File: src/rtl/biriscv_issue_fifo.sv
// Dual-slot in-order issue queue: up to two decoded instructions enter and up to
// two leave per cycle, with flush on pipeline redirect and no enqueue bypass.
module biriscv_issue_fifo #(
    parameter int DEPTH   = 4,
    parameter int DEPTH_W = 2
) (
    input  logic        clk_i,
    input  logic        rst_i,
    input  logic        flush_i,

    input  logic        in0_valid_i,
    input  logic [31:0] in0_instr_i,
    input  logic [31:0] in0_pc_i,
    input  logic [10:0] in0_flags_i,
    input  logic        in1_valid_i,
    input  logic [31:0] in1_instr_i,
    input  logic [31:0] in1_pc_i,
    input  logic [10:0] in1_flags_i,
    output logic        in0_accept_o,
    output logic        in1_accept_o,

    output logic        out0_valid_o,
    output logic [31:0] out0_instr_o,
    output logic [31:0] out0_pc_o,
    output logic [10:0] out0_flags_o,
    input  logic        out0_accept_i,
    output logic        out1_valid_o,
    output logic [31:0] out1_instr_o,
    output logic [31:0] out1_pc_o,
    output logic [10:0] out1_flags_o,
    input  logic        out1_accept_i,

    output logic [DEPTH_W:0] level_o
);

    localparam int ENTRY_W = 75;
    localparam int CNT_W   = DEPTH_W + 1;

    logic [ENTRY_W-1:0] r_mem [DEPTH];
    logic [DEPTH_W-1:0] r_rd_ptr;
    logic [DEPTH_W-1:0] r_wr_ptr;
    logic [CNT_W-1:0]   r_count;

    logic               w_enq0;
    logic               w_enq1;
    logic               w_deq0;
    logic               w_deq1;
    logic [CNT_W-1:0]   w_enq_n;
    logic [CNT_W-1:0]   w_deq_n;
    logic [DEPTH_W-1:0] w_rd_ptr1;
    logic [DEPTH_W-1:0] w_wr_ptr1;
    logic [ENTRY_W-1:0] w_out0;
    logic [ENTRY_W-1:0] w_out1;

    // Free space is judged on the registered count only, so a same-cycle pop never frees room.
    assign in0_accept_o = !flush_i && (r_count <= CNT_W'(DEPTH - 1));
    assign in1_accept_o = !flush_i && (r_count <= CNT_W'(DEPTH - 2));

    assign out0_valid_o = (r_count >= CNT_W'(1));
    assign out1_valid_o = (r_count >= CNT_W'(2));

    assign w_enq0 = in0_valid_i && in0_accept_o;
    assign w_enq1 = w_enq0 && in1_valid_i && in1_accept_o;
    assign w_deq0 = out0_valid_o && out0_accept_i;
    assign w_deq1 = w_deq0 && out1_valid_o && out1_accept_i;

    assign w_rd_ptr1 = r_rd_ptr + DEPTH_W'(1);
    assign w_wr_ptr1 = r_wr_ptr + DEPTH_W'(1);

    assign w_out0 = r_mem[r_rd_ptr];
    assign w_out1 = r_mem[w_rd_ptr1];

    assign {out0_instr_o, out0_pc_o, out0_flags_o} = w_out0;
    assign {out1_instr_o, out1_pc_o, out1_flags_o} = w_out1;

    assign level_o = r_count;

    // Translate the per-slot handshakes into entry counts for this cycle.
    always_comb begin
        w_enq_n = CNT_W'(0);
        w_deq_n = CNT_W'(0);
        if (w_enq1) begin
            w_enq_n = CNT_W'(2);
        end else if (w_enq0) begin
            w_enq_n = CNT_W'(1);
        end else begin
            w_enq_n = CNT_W'(0);
        end
        if (w_deq1) begin
            w_deq_n = CNT_W'(2);
        end else if (w_deq0) begin
            w_deq_n = CNT_W'(1);
        end else begin
            w_deq_n = CNT_W'(0);
        end
    end

    // Storage, pointers and occupancy; flush drops both enqueues and dequeues.
    always_ff @(posedge clk_i or negedge rst_i) begin
        if (!rst_i) begin
            for (int i = 0; i < DEPTH; i++) begin
                r_mem[i] <= '0;
            end
            r_rd_ptr <= '0;
            r_wr_ptr <= '0;
            r_count  <= '0;
        end else if (flush_i) begin
            r_rd_ptr <= '0;
            r_wr_ptr <= '0;
            r_count  <= '0;
        end else begin
            if (w_enq0) begin
                r_mem[r_wr_ptr] <= {in0_instr_i, in0_pc_i, in0_flags_i};
            end
            if (w_enq1) begin
                r_mem[w_wr_ptr1] <= {in1_instr_i, in1_pc_i, in1_flags_i};
            end
            r_wr_ptr <= r_wr_ptr + w_enq_n[DEPTH_W-1:0];
            r_rd_ptr <= r_rd_ptr + w_deq_n[DEPTH_W-1:0];
            r_count  <= r_count + w_enq_n - w_deq_n;
        end
    end

endmodule

File: config.mk
export PLATFORM = asap7
export DESIGN_NAME = biriscv_issue_fifo
export DESIGN_NICKNAME = d
export VERILOG_FILES = /design/src/rtl/biriscv_issue_fifo.sv
export SDC_FILE = /design/constraint.sdc
export NUM_CORES = 1
export LEC_CHECK = 0
export BUFFER_PORTS_ARGS = -buffer_cell BUFx3_ASAP7_75t_R
export CAP_MARGIN = 20
export CORE_MARGIN = 3
export CORE_UTILIZATION = 64
export CORNER = TC
export CTS_BUF_LIST = BUFx16f_ASAP7_75t_R
export CTS_CLUSTER_SIZE = 20
export DETAILED_ROUTE_END_ITERATION = 10
export PLACE_DENSITY = 0.89
export SLEW_MARGIN = 5
export SYNTH_ARGS = -nofsm -noshare
export SYNTH_HDL_FRONTEND = slang
export SYNTH_SLANG_ARGS = --single-unit
File: constraint.sdc
# times in ps, capacitances in fF
create_clock -name clk_i -period 460 [get_ports clk_i]
set_input_delay 23 -clock clk_i [delete_from_list [all_inputs] [get_ports clk_i]]
set_output_delay 23 -clock clk_i [all_outputs]
set_load 5 [all_outputs]
==> flow_metrics.tcl, run 1 <==
set metrics [dict create \
    p_leak_uw 0.255 \
    die-area_um2 753 \
    grt_pass1_wl_um 12900 \
    clock-sinks 307 \
    path_clk_slew_ps 16 \
    route.detailed.drc 0 \
    final_cell_mix "BUFx2, BUFx3, INVx1" \
    drv_slew 0 \
    clock-root-buffer "BUFx16f" \
    gr-total-overflow 0 \
    status "complete, no violations" \
    syn_area_um2 294 \
    powerDensity_nw_per_um2 16400 \
    required_ps 437 \
    fin_crit_sh_pct 95.8 \
    fin_setup_tns_ps 0 \
    synthToLayoutAreaGrowth_pct 21.5 \
    peakVddDrop_v 0.00929 \
    fmax_ghz 2.27 \
    fin_crit_ps 441 \
    ys_warn_count 1 \
    cpMaxStageDelayCell "OA211x2" \
    die_w_um 27.4 \
    p_clk_share_pct 9.6 \
    wire_per_inst_um 2.69 \
    rsz0062_at_grt "no" \
    power.switching_uw 2480 \
    crit_chain "BUFx6f > OA211x2 > AO21x1 > BUFx3" \
    worstSetupPathType "reg2out" \
    setup_violations 0 \
    fin_nets 3151 \
    cts_max_level 1 \
    cts_tree "built" \
    setup_ws_ps 19.3 \
    port_buffers 313 \
    pwr-share-comb_pct 64.4 \
    yosysUniqueCellTypes 36 \
    cts_buffer_depth 3 \
    tightest_slew_ps 248 \
    row_count 78 \
    r2r_slack_ps 54 \
    dpl_worst_slack_ps 107 \
    syn_inst 2161 \
    slew_headroom_pct 22.5 \
    antenna_cells 0 \
    totalWireLength_um 8490 \
    grtUsageTotal_pct 12.8 \
    ant_nets 0 \
    grt_start_max_net_pins 152 \
    final_hold_viol_count 0 \
    p_int_uw 3390 \
    cp.arrival_ps 418 \
    drt_first_pass_iters 6 \
    via_per_inst 8.22 \
    vias 25900 \
    gp_congestion 0.577 \
    clk_latency_ps 73 \
    fill_cells 1912 \
    start_kind "register" \
    start_util_pct 65.3 \
    layout-drive-gt1-share_pct 43.5 \
    drt-initial-drc-count 1164 \
    swShare_pct 42.2 \
    cts_made_buffers 19 \
    core-area_um2 450 \
    p_seq_share_pct 25.9 \
    dieHeight_um 27.4 \
    ios 314 \
    grt_pass1_vias 23500 \
    ctsResizeCount 0 \
    crit_path_end_kind "output pin" \
    final_common_cell "BUFx2" \
    max-cap-violations 0 \
    min_path_type "in2reg" \
    dp_hpwl_um 5130 \
    syn_avg_cell_area_um2 0.136 \
    synth_seq_cells 307 \
    slowest_delay_ps 96 \
    fin_worst_skew_ps 7.71 \
    critical_path.max_fanout 151 \
    synth-seq-area-share_pct 39.5 \
]
## sequential cells by signal, summed over array words and instances (netlist names)
register	count
r_mem	300
level_o	3
r_rd_ptr	2
r_wr_ptr	2
## worst paths after layout
| path | from | to | depth (start not counted) |
|---|---|---|---|
| min in group asynchronous | rst_i | r_rd_ptr[1]$_DFF_PN0_ | 3 |
| max in group asynchronous | rst_i | r_mem[155]$_DFFE_PN0N_ | 4 |
| min | in0_pc_i[11] | r_mem[22]$_DFFE_PN0N_ | 3 |
| max | r_rd_ptr[0]$_DFF_PN0_ | out0_instr_o[27] | 4 |
| max reg2reg | level_o[1]$_DFF_PN0_ | r_mem[95]$_DFFE_PN0N_ | 6 |
| min reg2reg | r_mem[0]$_DFFE_PN0N_ | r_mem[0]$_DFFE_PN0N_ | 2 |
## final cells by class
class                           count  area (µm²)  area share [%]
Tap cell                          156        4.55            1.27
Clock inverter                      4       0.277          0.0775
Sequential cell                   307         116            32.6
Inverter                          311        13.7            3.84
Multi-Input combinational cell   1319         143            40.1
Timing Repair Buffer              727        59.6            16.7
Clock buffer                       19        6.09            1.71
Tie cell                          307        13.4            3.76
## Yosys cell counts (all sizes together)
library cell	number	share of area, %
AND2	9	0.29
AND3	3	0.13
AND4	2	0.074
AND5	2	0.20
AO21	227	7.1
AO221	149	7.4
AO222	75	4.5
AO32	75	3.0
AOI21	1	0.040
BUF	223	7.1
DFFASRHQN	307	40
FA	2	0.14
INV	311	4.6
MAJ	1	0.045
NAND2	231	6.9
NAND3	1	0.055
NOR2	152	4.5
OA21	227	7.9
OA211	153	6.1
OR3	3	0.089
TIEHI	1	0.015
XNOR2	4	0.22
XOR2	2	0.11
## metal layers
metal	wire, µm	vias to the layer above	track usage (%)
M7	0	-	0
M6	8	0	0
M5	484	10	4.11
M4	1780	419	4.61
M3	4210	3337	27.4
M2	2000	13100	26.4
M1	-	9050	-
## critical path: cells and delay by family, from the launching register on
kind                   cells  cell delay [ps]
buffers and inverters      2               91
flip-flops                 1               74
AO/OA/AOI/OAI              2              124
## repair_timing
item	in CTS	in global routing
hold endpoints to repair	423	0
setup buffers	0	0
hold buffers	378	0
## power by group through the flow
stage | Clock (µW) | Sequential [µW] | Combinational, µW
floorplan | 0 | 1500 | 2780
global placement | 0 | 1520 | 3560
detailed placement | 0 | 1530 | 3600
CTS | 560 | 1520 | 3760
global route | 583 | 1540 | 3910
finish | 564 | 1520 | 3780
## cell families (layout without fill, tap and decap cells)
family | count (synthesis) | after routing | synth area share (%)
other | 1 | 307 | 0.0149
and+or+nand+nor | 403 | 403 | 12.3
AOI/OAI and AO/OA | 907 | 907 | 35.9
DFF | 307 | 307 | 39.5
xor gates and xnor gates | 6 | 6 | 0.327
buffers and inverters | 534 | 1061 | 11.7
adders and majority gates | 3 | 3 | 0.183
## metrics by stage
stage	area, µm²	instances	power (µW)	hold slack, ps	util [%]
2_1_floorplan	308	2467	4280	1.84	-
4_1_cts	357	3150	5830	0.0310	79.4
3_3_place_gp	323	2749	5080	39.4	71.8
3_5_place_dp	323	2749	5130	38.1	71.8
5_1_grt	357	3150	6040	0.503	79.4
6_report	357	3150	5870	2.83	79.4
Note: power is estimated with default switching activity, not from simulation.
==> run 2: changes to the inputs <==
--- a/config.mk
+++ b/config.mk
@@ -14,6 +14,7 @@
 export CTS_CLUSTER_SIZE = 20
 export DETAILED_ROUTE_END_ITERATION = 10
 export PLACE_DENSITY = 0.89
+export REMOVE_ABC_BUFFERS = 1
 export SLEW_MARGIN = 5
 export SYNTH_ARGS = -nofsm -noshare
 export SYNTH_HDL_FRONTEND = slang
==> flow_metrics.tcl, run 2 (synthesis gave the netlist of run 1 again) <==
set metrics [dict create \
    gp_congestion 0.569 \
    dp.cells 2753 \
    antenna_cells 0 \
    setup_violations 0 \
    clock-sinks 307 \
    fill_cells 1931 \
    powerDensity_nw_per_um2 16400 \
    placed_area_um2 324 \
    path_clk_slew_ps 16 \
    required_ps 437 \
    layout-drive-gt1-share_pct 43.6 \
    start_util_pct 65.3 \
    cts_max_level 1 \
    tightest_slew_ps 294 \
    final_cell_mix "BUFx2, BUFx3, INVx1" \
    stdcell_count 3161 \
    drt-initial-drc-count 1174 \
    port_buffers 313 \
    final_area_um2 358 \
    clk_latency_ps 72 \
    r2r_slack_ps 52 \
    fin_nets 3159 \
    grtUsageTotal_pct 13.0 \
    fin_setup_tns_ps 0 \
    drv_slew 0 \
    fin_crit_sh_pct 98.6 \
    row_count 78 \
    min_path_type "in2reg" \
    slew_headroom_pct 8.09 \
    dp_hpwl_um 5200 \
    clock-root-buffer "BUFx16f" \
    hp-start "in0_flags_i[0]" \
    die_w_um 27.4 \
    worstSetupPathType "reg2out" \
    fmax_ghz 2.20 \
    p_leak_uw 0.256 \
    grt_pass1_vias 23200 \
    max-cap-violations 0 \
    final_hold_viol_count 0 \
    status "complete, no violations" \
    gr-total-overflow 0 \
    fin_total_pwr_uw 5860 \
    crit_path_end_kind "output pin" \
    hold_buffers 382 \
    drt_first_pass_iters 5 \
    cts_made_buffers 19 \
    fin_worst_skew_ps 6.72 \
    grt_start_max_net_pins 158 \
    route.detailed.drc 0 \
    cp.arrival_ps 431 \
    rsz0062_at_grt "no" \
    grt_pass1_wl_um 12900 \
    via_per_inst 8.11 \
    cts_tree "built" \
    fin_crit_ps 454 \
    vias 25600 \
    dieHeight_um 27.4 \
    die-area_um2 753 \
    startpoint "r_rd_ptr[0]$_DFF_PN0_" \
    ant_nets 0 \
    synthToLayoutAreaGrowth_pct 21.8 \
    r2r_start "level_o[1]$_DFF_PN0_" \
    peakVddDrop_v 0.00915 \
    final_common_cell "BUFx2" \
    totalWireLength_um 8560 \
    core-area_um2 450 \
    start_kind "register" \
    cts_buffer_depth 3 \
    post-cts-setup-buffers 0 \
    wire_per_inst_um 2.71 \
    largest_reg_flops 300 \
    ios 314 \
    top_register "r_mem" \
    critical_path.max_fanout 151 \
]
run 2: routing by layer:
metal	vias up	track usage [%]	wire [µm]
M1	9069	-	-
M2	13000	27.1	2110
M7	-	0	0
M3	3191	27.2	4200
M4	370	5.51	1840
M6	0	0	3
M5	6	3.31	402
run 2: critical path, cell delays in order, from the launching register on:
cell and delay, ps:
DFFASRHQNx1 74, BUFx6f 56, OA211x2 103, AO21x1 25
BUFx3 25
run 2: where the power goes:
group / internal, µW / switching (µW) / total (µW)
sequential: 1210 / 315 / 1530
combinational: 1900 / 1880 / 3780
clock: 288 / 274 / 562
total: 3400 / 2470 / 5860
run 2: final cells by class:
class                           count  area, µm²  area share, %
Inverter                          311       13.7           3.83
Multi-Input combinational cell   1319        143           40.0
Clock buffer                       19       6.09           1.70
Tie cell                          307       13.4           3.75
Timing Repair Buffer              735       60.4           16.9
Tap cell                          156       4.55           1.27
Clock inverter                      7      0.365          0.102
Sequential cell                   307        116           32.5
run 2: per-stage QoR:
step / hold WS (ps) / util (%) / setup WS [ps]
floorplan: 1.84 / - / -1319
global placement: 37.7 / 71.9 / 97.5
detailed placement: 36.4 / 71.9 / 92.6
CTS: 0.0211 / 79.6 / 50.5
global route: 0.370 / 79.6 / 15.0
finish: 1.62 / 79.6 / 6.41
run 2: worst paths after layout:
path	end	depth (start not counted)
min in group asynchronous	r_mem[39]$_DFFE_PN0N_	4
min reg2reg	r_mem[74]$_DFFE_PN0N_	2
max reg2reg	r_mem[290]$_DFFE_PN0N_	6
min	r_mem[0]$_DFFE_PN0N_	3
max	out0_instr_o[8]	4
max in group asynchronous	r_mem[66]$_DFFE_PN0N_	5
